`config.mk`:
```
export PLATFORM = asap7
export DESIGN_NAME = mem_arbiter
export DESIGN_NICKNAME = d
export VERILOG_FILES = /design/src/rtl/mem_arbiter.sv
export SDC_FILE = /design/constraint.sdc
export NUM_CORES = 1
export LEC_CHECK = 0
export ABC_AREA = 0
export BUFFER_PORTS_ARGS = -buffer_cell BUFx2_ASAP7_75t_R
export CORE_MARGIN = 1
export CORE_UTILIZATION = 43
export CORNER = BC
export CTS_CLUSTER_SIZE = 14
export DETAILED_ROUTE_END_ITERATION = 8
export PLACE_DENSITY = 0.77
export SYNTH_ARGS = -nofsm -noshare
export SYNTH_HDL_FRONTEND = slang
export SYNTH_SLANG_ARGS = --single-unit
```
`constraint.sdc`:
```
# times in ps, capacitances in fF
create_clock -name clk -period 170 [get_ports clk]
set_input_delay 17 -clock clk [delete_from_list [all_inputs] [get_ports clk]]
set_output_delay 17 -clock clk [all_outputs]
set_load 10 [all_outputs]
```
`src/rtl/mem_arbiter.sv`:
```
// Two-port (instruction fetch / load-store) arbiter onto one shared memory port, with ack timeout.
// Optional tie-break fairness: define MEM_ARB_ROUND_ROBIN_EN (default: data side always wins ties).
module mem_arbiter #(
    parameter int TIMEOUT = 1023
) (
    input  logic        clk,
    input  logic        reset,
    input  logic [31:0] inst_addr,
    input  logic        inst_req,
    output logic        inst_ack,
    output logic [31:0] inst_q,
    input  logic [31:0] data_addr,
    input  logic [31:0] data_data,
    input  logic        data_wren,
    input  logic [3:0]  data_mask,
    input  logic        data_req,
    output logic        data_ack,
    output logic [31:0] data_q,
    output logic [31:0] mem_addr,
    output logic [31:0] mem_data,
    output logic        mem_wren,
    output logic [3:0]  mem_mask,
    output logic        mem_req,
    input  logic        mem_ack,
    input  logic [31:0] mem_q,
    output logic        bus_error,
    output logic [1:0]  dbg_state
);

    // Handshake: a requester holds req and a stable payload until it sees a one-cycle ack;
    // the memory side sees mem_req high for the whole grant and answers with a one-cycle mem_ack.
    localparam logic [1:0] IDLE     = 2'd0;
    localparam logic [1:0] GNT_INST = 2'd1;
    localparam logic [1:0] GNT_DATA = 2'd2;

    localparam int CW = (TIMEOUT > 0) ? $clog2(TIMEOUT + 1) : 1;
    localparam logic [CW-1:0] LIMIT = CW'(TIMEOUT);

    logic [1:0]    state;
    logic [1:0]    state_nxt;
    logic [CW-1:0] cnt;
    logic          granted;
    logic          expire;
    logic          pick_data;
    logic [31:0]   addr_r;
    logic [31:0]   data_r;
    logic          wren_r;
    logic [3:0]    mask_r;

    assign granted = (state != IDLE);
    assign expire  = granted && (TIMEOUT > 0) && (cnt == LIMIT);

`ifdef MEM_ARB_ROUND_ROBIN_EN
    logic last_data;

    // On a tie, the side that did not win last time goes next; reset favours data first.
    assign pick_data = data_req && (!inst_req || !last_data);

    always_ff @(posedge clk) begin
        if (reset) begin
            last_data <= 1'b0;
        end else if (state == IDLE && (inst_req || data_req)) begin
            last_data <= pick_data;
        end
    end
`else
    assign pick_data = data_req;
`endif

    always_comb begin
        state_nxt = state;
        case (state)
            IDLE: begin
                if (pick_data) begin
                    state_nxt = GNT_DATA;
                end else if (inst_req) begin
                    state_nxt = GNT_INST;
                end
            end
            GNT_INST, GNT_DATA: begin
                if (mem_ack || expire) begin
                    state_nxt = IDLE;
                end
            end
            default: state_nxt = IDLE;
        endcase
    end

    always_ff @(posedge clk) begin
        if (reset) begin
            state  <= IDLE;
            cnt    <= '0;
            addr_r <= '0;
            data_r <= '0;
            wren_r <= 1'b0;
            mask_r <= '0;
        end else begin
            state <= state_nxt;
            if (state == IDLE) begin
                cnt <= '0;
                if (state_nxt == GNT_DATA) begin
                    addr_r <= data_addr;
                    data_r <= data_data;
                    wren_r <= data_wren;
                    mask_r <= data_mask;
                end else if (state_nxt == GNT_INST) begin
                    addr_r <= inst_addr;
                    data_r <= '0;
                    wren_r <= 1'b0;
                    mask_r <= 4'hF;
                end
            end else if (!mem_ack && cnt != LIMIT) begin
                // Saturates at LIMIT so a disabled timeout never wraps.
                cnt <= cnt + 1'b1;
            end
        end
    end

    assign mem_req   = granted;
    assign mem_addr  = addr_r;
    assign mem_data  = data_r;
    assign mem_mask  = mask_r;
    assign mem_wren  = (state == GNT_DATA) && wren_r;

    // A transaction caught by reset is abandoned silently.
    assign inst_ack  = (state == GNT_INST) && (mem_ack || expire) && !reset;
    assign data_ack  = (state == GNT_DATA) && (mem_ack || expire) && !reset;
    assign inst_q    = ((state == GNT_INST) && mem_ack && !reset) ? mem_q : 32'h0;
    assign data_q    = ((state == GNT_DATA) && mem_ack && !reset) ? mem_q : 32'h0;
    assign bus_error = expire && !mem_ack && !reset;
    assign dbg_state = state;

endmodule
```
`asap7_excerpts/config.mk`:
```
# Excerpt of asap7/config.mk
# A value set with ?= is a default, which the design's own settings replace.
export DONT_USE_CELLS          = *x1p*_ASAP7* *xp*_ASAP7*
export DONT_USE_CELLS          += SDF* ICG*
export IO_PLACER_H             ?= M4
export IO_PLACER_V             ?= M5
export MIN_ROUTING_LAYER       ?= M2
export MIN_CLK_ROUTING_LAYER   ?= M4
export MAX_ROUTING_LAYER       ?= M7
```
`asap7_excerpts/tech.lef`:
```
# Excerpt of asap7/lef/asap7_tech_1x_201209.lef
LAYER M1
  TYPE ROUTING ;
  DIRECTION VERTICAL ;
  PITCH 0.036 ;
  WIDTH 0.018 ;
END M1
LAYER M2
  TYPE ROUTING ;
  DIRECTION HORIZONTAL ;
  WIDTH 0.018 ;
  PITCH 0.045 0.036 ;
END M2
LAYER M3
  TYPE ROUTING ;
  DIRECTION VERTICAL ;
  PITCH 0.036 ;
  WIDTH 0.018 ;
END M3
LAYER M4
  TYPE ROUTING ;
  DIRECTION HORIZONTAL ;
  PITCH 0.048 ;
  WIDTH 0.024 ;
END M4
LAYER M5
  TYPE ROUTING ;
  DIRECTION VERTICAL ;
  PITCH 0.048 ;
  WIDTH 0.024 ;
END M5
LAYER M6
  TYPE ROUTING ;
  DIRECTION HORIZONTAL ;
  PITCH 0.064 ;
  WIDTH 0.032 ;
END M6
LAYER M7
  TYPE ROUTING ;
  DIRECTION VERTICAL ;
  PITCH 0.064 ;
  WIDTH 0.032 ;
  TYPE ROUTING ;
  DIRECTION VERTICAL ;
END M7
# Excerpt of asap7/lef/asap7sc7p5t_28_R_1x_220121a.lef
SITE asap7sc7p5t
  CLASS CORE ;
  SIZE 0.054 BY 0.270 ;
END asap7sc7p5t
```
`asap7_excerpts/setRC.tcl`:
```
# Excerpt of asap7/setRC.tcl
# Resistance in kohm and capacitance in fF, per um of wire. Final timing uses extracted values instead.
set_layer_rc -layer M2 -resistance 4.62311E-02 -capacitance 1.84542E-01
set_layer_rc -layer M3 -resistance 3.63251E-02 -capacitance 1.53955E-01
set_layer_rc -layer M4 -resistance 2.03083E-02 -capacitance 1.89434E-01
set_layer_rc -layer M5 -resistance 1.93005E-02 -capacitance 1.71593E-01
set_layer_rc -layer M6 -resistance 1.18619E-02 -capacitance 1.76146E-01
set_layer_rc -layer M7 -resistance 1.25311E-02 -capacitance 1.47030E-01
set_wire_rc -signal -resistance 3.23151E-02 -capacitance 1.73323E-01
set_wire_rc -clock -resistance 5.13971E-02 -capacitance 1.44549E-01
```
`asap7_excerpts/cells.lib`:
```
/* Excerpt of the cell library that the flow read, with its values unchanged. It holds, for a
   selection of cell families, the type with the most total area after synthesis. It also covers
   part of the worst setup path after layout. Delay tables are given for some arcs of that path.
   Units and nominal conditions, the same in each file, are given once. Other cells, attributes and
   tables are omitted. */
/* asap7/lib/NLDM/asap7sc7p5t_AO_RVT_FF_nldm_211120.lib.gz */
library (asap7sc7p5t_AO_RVT_FF_nldm_211120) {
  delay_model : table_lookup;
  capacitive_load_unit (1,ff);
  leakage_power_unit : "1pW";
  time_unit : "1ps";
  voltage_unit : "1V";
  nom_temperature : 0;
  nom_voltage : 0.77;
  operating_conditions (PVT_0P77V_0C) {
    process : 1;
    temperature : 0;
    voltage : 0.77;
  }
  cell (AO32x1_ASAP7_75t_R) {
    area : 0.11664;
    leakage_power () {
      value : 81.0493;
    }
    pin (Y) {
      direction : output;
      function : "(A1 * A2 * A3) + (B1 * B2)";
    }
    pin (A1) {
      direction : input;
      capacitance : 0.555933;
    }
    pin (A2) {
      direction : input;
      capacitance : 0.469737;
    }
    pin (A3) {
      direction : input;
      capacitance : 0.517448;
    }
    pin (B1) {
      direction : input;
      capacitance : 0.485909;
    }
    pin (B2) {
      direction : input;
      capacitance : 0.443089;
    }
  }
}
/* asap7/lib/NLDM/asap7sc7p5t_INVBUF_RVT_FF_nldm_220122.lib.gz */
library (asap7sc7p5t_INVBUF_RVT_FF_nldm_211120) {
  lu_table_template (delay_template_7x7_x1) {
    variable_1 : input_net_transition;
    variable_2 : total_output_net_capacitance;
  }
  cell (BUFx6f_ASAP7_75t_R) {
    area : 0.1458;
    pin (Y) {
      direction : output;
      function : "A";
      timing () {
        related_pin : "A";
        timing_sense : positive_unate;
        timing_type : combinational;
        cell_rise (delay_template_7x7_x1) {
          index_1 ("5, 10, 20, 40, 80, 160, 320");
          index_2 ("2.88, 5.76, 11.52, 23.04, 46.08, 92.16, 184.32");
          values ( \
            "11.1796, 12.8783, 15.8158, 21.211, 31.6714, 52.4367, 93.878", \
            "12.7552, 14.4453, 17.3573, 22.7503, 33.1754, 54.0266, 95.4381", \
            "15.2904, 17.0001, 19.9247, 25.3504, 35.7968, 56.5456, 97.9057", \
            "18.7636, 20.5212, 23.5191, 28.9429, 39.4394, 60.216, 101.649", \
            "23.2679, 25.1298, 28.2278, 33.6601, 44.03, 64.9119, 106.453", \
            "28.7549, 30.8306, 34.1025, 39.6278, 50.11, 70.8639, 112.367", \
            "34.8474, 37.2272, 40.9109, 46.8083, 57.3144, 77.7961, 119.399" \
          );
        }
      }
    }
    pin (A) {
      direction : input;
      capacitance : 1.33316;
    }
  }
  cell (INVx1_ASAP7_75t_R) {
    area : 0.04374;
    leakage_power () {
      value : 32.6162;
    }
    pin (Y) {
      direction : output;
      function : "!A";
    }
    pin (A) {
      direction : input;
      capacitance : 0.683716;
    }
  }
  cell (INVx3_ASAP7_75t_R) {
    area : 0.0729;
    pin (Y) {
      direction : output;
      function : "!A";
      timing () {
        related_pin : "A";
        timing_sense : negative_unate;
        timing_type : combinational;
        cell_rise (delay_template_7x7_x1) {
          index_1 ("5, 10, 20, 40, 80, 160, 320");
          index_2 ("1.44, 2.88, 5.76, 11.52, 23.04, 46.08, 92.16");
          values ( \
            "4.33433, 5.65107, 8.23892, 13.3623, 23.5217, 43.7981, 84.3737", \
            "5.52383, 7.24391, 9.95335, 15.153, 25.1597, 45.4934, 86.1484", \
            "7.22276, 9.47072, 13.0249, 18.538, 28.7518, 48.9035, 89.4119", \
            "9.57215, 12.661, 17.4437, 24.6843, 35.7871, 55.9873, 96.3347", \
            "12.9264, 17.0005, 23.4641, 32.9358, 47.7739, 70.1984, 110.854", \
            "17.9092, 23.2924, 31.8372, 44.9038, 64.3855, 94.2093, 139.247", \
            "25.3584, 32.4478, 43.6872, 61.1956, 87.5443, 127.245, 186.824" \
          );
        }
      }
    }
    pin (A) {
      direction : input;
      capacitance : 1.95945;
    }
  }
}
/* asap7/lib/NLDM/asap7sc7p5t_OA_RVT_FF_nldm_211120.lib.gz */
library (asap7sc7p5t_OA_RVT_FF_nldm_211120) {
  cell (OA31x2_ASAP7_75t_R) {
    area : 0.2187;
    leakage_power () {
      value : 137.086;
    }
    pin (Y) {
      direction : output;
      function : "(A1 * B1) + (A2 * B1) + (A3 * B1)";
    }
    pin (A1) {
      direction : input;
      capacitance : 0.976859;
    }
    pin (A2) {
      direction : input;
      capacitance : 0.981166;
    }
    pin (A3) {
      direction : input;
      capacitance : 1.15869;
    }
    pin (B1) {
      direction : input;
      capacitance : 0.556164;
    }
  }
}
/* asap7/lib/NLDM/asap7sc7p5t_SIMPLE_RVT_FF_nldm_211120.lib.gz */
library (asap7sc7p5t_SIMPLE_RVT_FF_nldm_250407) {
  cell (AND2x2_ASAP7_75t_R) {
    area : 0.08748;
    cell_leakage_power : 91.3895;
    leakage_power () {
      value : 91.3895;
    }
    pin (Y) {
      direction : output;
      function : "(A * B)";
    }
    pin (A) {
      direction : input;
      capacitance : 0.565527;
    }
    pin (B) {
      direction : input;
      capacitance : 0.577011;
    }
  }
}
/* asap7/lib/NLDM/asap7sc7p5t_SEQ_RVT_FF_nldm_220123.lib */
library (asap7sc7p5t_SEQ_RVT_FF_nldm_220123) {
  cell (DFFHQNx1_ASAP7_75t_R) {
    area : 0.2916;
    leakage_power () {
      value : 150.698;
    }
    pin (QN) {
      direction : output;
      function : "IQN";
    }
    pin (CLK) {
      direction : input;
      capacitance : 0.52201;
    }
    pin (D) {
      direction : input;
      capacitance : 0.62135;
    }
    ff (IQN,IQNN) {
      clocked_on : "CLK";
      next_state : "!D";
    }
  }
}
```
* Yosys cells after proc, flatten, opt, wreduce, memory -nomap -nowiden
Cells that the tools add are included.
Word-level totals: flip-flop bits (word level) 81, input port bits 138, word-level logic and storage cells 49
Cells by class: reduce and logical (&&, ||, !) cells 22, add/sub/neg operators 1, mux-type cells 14, equal/unequal tests 6
Operators with widths (count):
- two-way mux 32 bit | 6
- logical AND 1 bit | 13
- adder 10 x 1 -> 10 bit (second input constant) | 1
- equality test 10 bit (second input constant) | 1
- != test 10 bit (second input constant) | 1
- two-way mux 4 bit | 2
- two-way mux 2 bit | 3
- equality test 2 x 1 -> 1 bit (second input constant) | 2
- equality test 2 bit (second input constant) | 2
- case mux 2 bit (2 select lines) | 1
- nonzero test 2 bit | 2
- OR reduction 2 bit | 2
- zero test 1 bit | 2
- zero test 2 bit | 1
- two-way mux 1 bit | 2
- AND reduction 2 bit | 1
- logical OR 1 bit | 1

* Logic depth before layout (Yosys ltp)
word-level depth 8, depth in mapped cells 6

* Worst setup path after synthesis
No wires, ideal clock.
path type register to output, start point register state[1], in the netlist dbg_state[1], end point output port data_q[10], required time 153.0 ps, path buffers 1, path slack -37.5 ps, cell stages (with the launch flop) 5, arrival 190.5 ps, path through DFFHQNx1 > INVx1 > AND4x1 > BUFx2 > AND2x2
Between the ends: longest elaborated chain between the ends 4
Ends and longest elaborated chain:
- from (decl) | line 39 | logic [1:0] state;
- from (signal assigned) | line 98 | state <= state_nxt;
- equality test 2 bit | line 129 | assign data_q = ((state == GNT_DATA) && mem_ack && !reset) ? mem_q : 32'h0;
- logical AND 1 bit (2 in series) | line 129
- two-way mux 32 bit | line 129
- to (decl) | line 18 | output logic [31:0] data_q,
Every way passes these cells.

* Worst setup path in the final report
start point register cnt[1], end point output port bus_error
Between the ends: longest elaborated chain between the ends 4
Ends and longest elaborated chain:
- from (decl) | line 41 | logic [CW-1:0] cnt;
- from (signal assigned) | line 114 | cnt <= cnt + 1'b1;
- equality test 10 bit | line 51 | assign expire = granted && (TIMEOUT > 0) && (cnt == LIMIT);
- logical AND 1 bit | line 51
- logical AND 1 bit (2 in series) | line 130 | assign bus_error = expire && !mem_ack && !reset;
- to (decl) | line 26 | output logic bus_error,
Every way passes these cells.

* Cells and area after synthesis, for the excerpt's cell types
Cells by type:
- DFFHQNx1 | count 81, total area 23.620 um2
- OA31x2 | count 33, total area 7.217 um2
- AND2x2 | count 67, total area 5.861 um2
- INVx1 | count 90, total area 3.937 um2
- AO32x1 | count 33, total area 3.849 um2
- BUFx6f | count 3, total area 0.437 um2
- other types (24) | count 231, total area 22.672 um2
- total | count 538, total area 67.593 um2

* Worst setup path after layout, arc by arc
Extracted parasitics: loads include the wires, and delays are computed at the effective capacitance, not at the whole load.
Start of the path: path type register to output, launch clock arrival 49.1 ps
Arc by arc:
- DFFHQNx1 | timing arc CLK to QN, edge in and out rise to fall, wire delay to the input 0.0 ps, input transition 21.9 ps, fanout 2, output load 2.54 fF, arc delay 44.6 ps, arrival at the output 93.8 ps
- OR4x2 | timing arc B to Y, edge in and out fall to fall, wire delay to the input 0.4 ps, input transition 23.6 ps, fanout 4, output load 5.54 fF, arc delay 41.5 ps, arrival at the output 135.7 ps
- OR3x1 | timing arc A to Y, edge in and out fall to fall, wire delay to the input 0.7 ps, input transition 23.8 ps, fanout 2, output load 1.54 fF, arc delay 25.7 ps, arrival at the output 162.2 ps
- OR3x1 | timing arc B to Y, edge in and out fall to fall, wire delay to the input 0.1 ps, input transition 12.9 ps, fanout 1, output load 2.92 fF, arc delay 27.5 ps, arrival at the output 189.8 ps
- INVx3 | timing arc A to Y, edge in and out fall to rise, wire delay to the input 0.6 ps, input transition 20.1 ps, fanout 1, output load 1.74 fF, arc delay 7.6 ps, arrival at the output 198.1 ps
- BUFx6f | timing arc A to Y, edge in and out rise to rise, wire delay to the input 0.2 ps, input transition 9.0 ps, fanout 1, output load 10.32 fF, arc delay 15.9 ps, arrival at the output 214.3 ps
At the end point: arrival 215.3 ps, required time 153.0 ps, path slack -62.3 ps

==> summary.md <==
| Metric | Value |
|---|---|
| Status | finished, violations left |
| Failing checks | setup timing |
| Total stage count of the critical path | 5 |
| Clk root buf | BUFx4 |
| Fin crit period | ~230 ps |
| Final worst slack | -62.3 ps |
| Worst-margin pin slew | 77.6 ps |
| Top_reg_cell synth | DFFHQNx1 |
| Worst setup SP type | flop |
| Critical Path End Type | output pin |
| Slew headroom | 75.7% |
| Die W | around 15 um |
| Core Footprint | between 150 and 200 sq um |
| Initial Utilization | 43.6% |
| Buffers added on ports | 276 |
| Endpoints failing setup | 143 |
| Area grow syn2layout | 78.7% |
| RSZ-0062 raised after global routing | yes |
| CP bufs+invs | 2 |
| Final Cell Area | 121 sq um |
| WS Path Type | reg -> out |
| Fmax | 4.30 GHz |
| Post-synth ARST share | 0% |
| Worst path top cell family by delay | simple AND/OR/NAND/NOR gates |
| Clock buffer depth | 2 |
| Peak supply drop | around 7900 uV |
| Final worst-path cycle share | 137% |
| Avg WL per Cell | 2.56 um |
| Final Util | 78.0% |
| Synthesized instance count | 538 |
| Vias per cell | 7.15 |
| Synth Net Count | between 600 and 700 |
| Hold path cells | 4 |
| GRT Util Overall | 13.9% |
| Yosys top cell area share | between 30% and 40% |
| Crit path DAT | 215 ps |
| Setup TNS | -5213 ps |
| CTS tree | done |
| Total gr overflow | 0 |
| Commonest cells in the netlist | 90 x INVx1, 81 x DFFHQNx1, 67 x AND2x2 |
| Yosys top cell by area | DFFHQNx1 |
| Yosys warns | 1 |
| CP peak stage delay | 45 ps |
| Post-synth cell types | 30 |
| Pre-antenna DRT Iters | 4 |
| Most frequent cell on the critical path | OR3x1 |
| Worst EP required | 153 ps |
| Clock H-tree levels | 3 |
| Die area | approximately 210 sq um |
| Placed Area | 97.2 sq um |
| Crit path max fanout | 4 |
| Total of max-cap violations | 0 |
| Share of layout cells above drive strength 1 | 73.5% |
| DRT M2 WL | 790 um |
| Final Skew | 3.51 ps |
| M4 WL post-DR | 324 um |
| Routed vias | 7360 |
| Total Routed Length | 2640 um |
| Overall power | 2.31 mW |
| Hold crit path type | in -> reg |
| Synth Cell Area | 67.6 sq um |
| Latest clock arrival within the worst-skew pair | roughly 49 ps |
| Largest net degree at the start of global routing | 38 |
| Final Max Tran Viols | 0 |
| First-pass GRT wire length | 3710 um |
| Synthesized area per cell | 0.126 sq um |
| GP Congestion | 0.591 |
| CP max stage cell | DFFHQNx1 |
| Nets | between 1000 and 1500 |
| Worst-path cell chain | OR4x2, OR3x1, OR3x1, INVx3, BUFx6f |
| TritonCTS buffer count | 9 |
| Fin. Hold Viols | 0 |
| Top Ports | 277 |
| Dpl cells | 907 |
| Clk pin slew, worst setup/hold paths | 22 ps |
| Fin cells | 1029 |
| Worst-case reg-to-reg path depth | 6 |
| Worst hold margin | about 1.2 ps |
| Most frequent cell after synthesis | INVx1 |
| DRC errors left | 0 |
| Yosys reg bits | 81 |
| Power density cells | 19100 nW/um^2 |
| Clock sink total | 81 |
| Seq/Total Area, Yosys | 34.9% |
| Vias in the first global route | 7033 |
| M3 WL | approximately 1300 um |
| Post-route ant nets | 0 |
| Ranking of synthesized cells by area | DFFHQNx1 35%, OA31x2 11%, AND2x2 8.7% |
| Pleak | between 90 and 100 nW |
| Chip Height | 14.5 um |
| Initial DRC count | around 150 |
| Antenna Cells | 0 |
| DPL Wire Length | about 1600 um |
| Site Rows | 46 |
| Worst slack, placed | -13.4 ps |
[power breakdown]
group	switching [mW]	total (mW)	internal (mW)
Clock	0.299	0.530	0.231
Sequential	0.0199	0.815	0.795
Combinational	0.529	0.968	0.439
[per-layer routing]
layer	up-vias	GRT usage, %	part of all wire [%]
M7	-	0	0.11
M6	2	0	0
M5	4	6.99	8.2
M4	212	5.62	12
M3	694	28.8	49
M2	3788	26.4	30
M1	2660	-	-
[worst paths after layout]
| check | startpoint | end | slack, ps |
|---|---|---|---|
| worst min-delay path | inst_req | dbg_state[0]$_SDFF_PP0_ | 1 |
| worst max register to register | dbg_state[1]$_SDFF_PP0_ | mem_addr[13]$_SDFFE_PP0P_ | -33 |
| worst min register to register | cnt[9]$_SDFFE_PP0P_ | cnt[8]$_SDFFE_PP0P_ | 49 |
| worst max-delay path | cnt[1]$_SDFFE_PP0P_ | bus_error | -62 |
[logic make-up (layout without fill, tap and decap cells)]
| group | Yosys count | in the layout | synth area share, % |
|---|---|---|---|
| flops | 81 | 81 | 34.9 |
| buf+inv | 142 | 541 | 11.9 |
| compound gates | 153 | 153 | 31.3 |
| simple gates | 162 | 162 | 21.8 |
[cell type report]
class | instances | area, sq um
Sequential cell | 81 | 23.6
Clock buffer | 11 | 1.39
Inverter | 91 | 4.14
Timing Repair Buffer | 434 | 45.9
Fill cell | 584 | 34.1
Clock inverter | 5 | 0.933
Tap cell | 92 | 2.68
Multi-Input combinational cell | 315 | 42.1
[registers in the layout (all words and copies together), names as in the netlist]
signal	count
dbg_state	2
mem_addr	32
mem_data	32
mem_mask	4
wren_r	1
cnt	10
[timing repair]
action / CTS / global route
pin swaps: 63 / 33
resized for setup: 287 / 40
hold buffers: 71 / 0
gates cloned: 8 / 9
hold endpoints to repair: 70 / 0
endpoints found under the setup margin: 108 / 149
setup buffers: 10 / 13
[placed cells by master (no fill, tap or decap), types with 33 or more instances in the layout]
master,Yosys,layout
BUFx2,41,277
INVx1,90,87
DFFHQNx1,81,79
BUFx6f,3,63
BUFx12f,0,47
BUFx3,7,43
OA21x2,36,36
AND2x4,1,34
AND3x4,0,34
AND2x2,67,34
OA211x2,34,34
AO32x1,33,33
OA31x2,33,33
[worst register-to-register path, stage delays in order, from the launching register on]
cell and delay (ps):
DFFHQNx2 52, BUFx3 21, AND2x4 17, BUFx6f 15
OAI21x1 18, BUFx6f 31, OA31x2 40
Power figures use the tool's default switching activity.
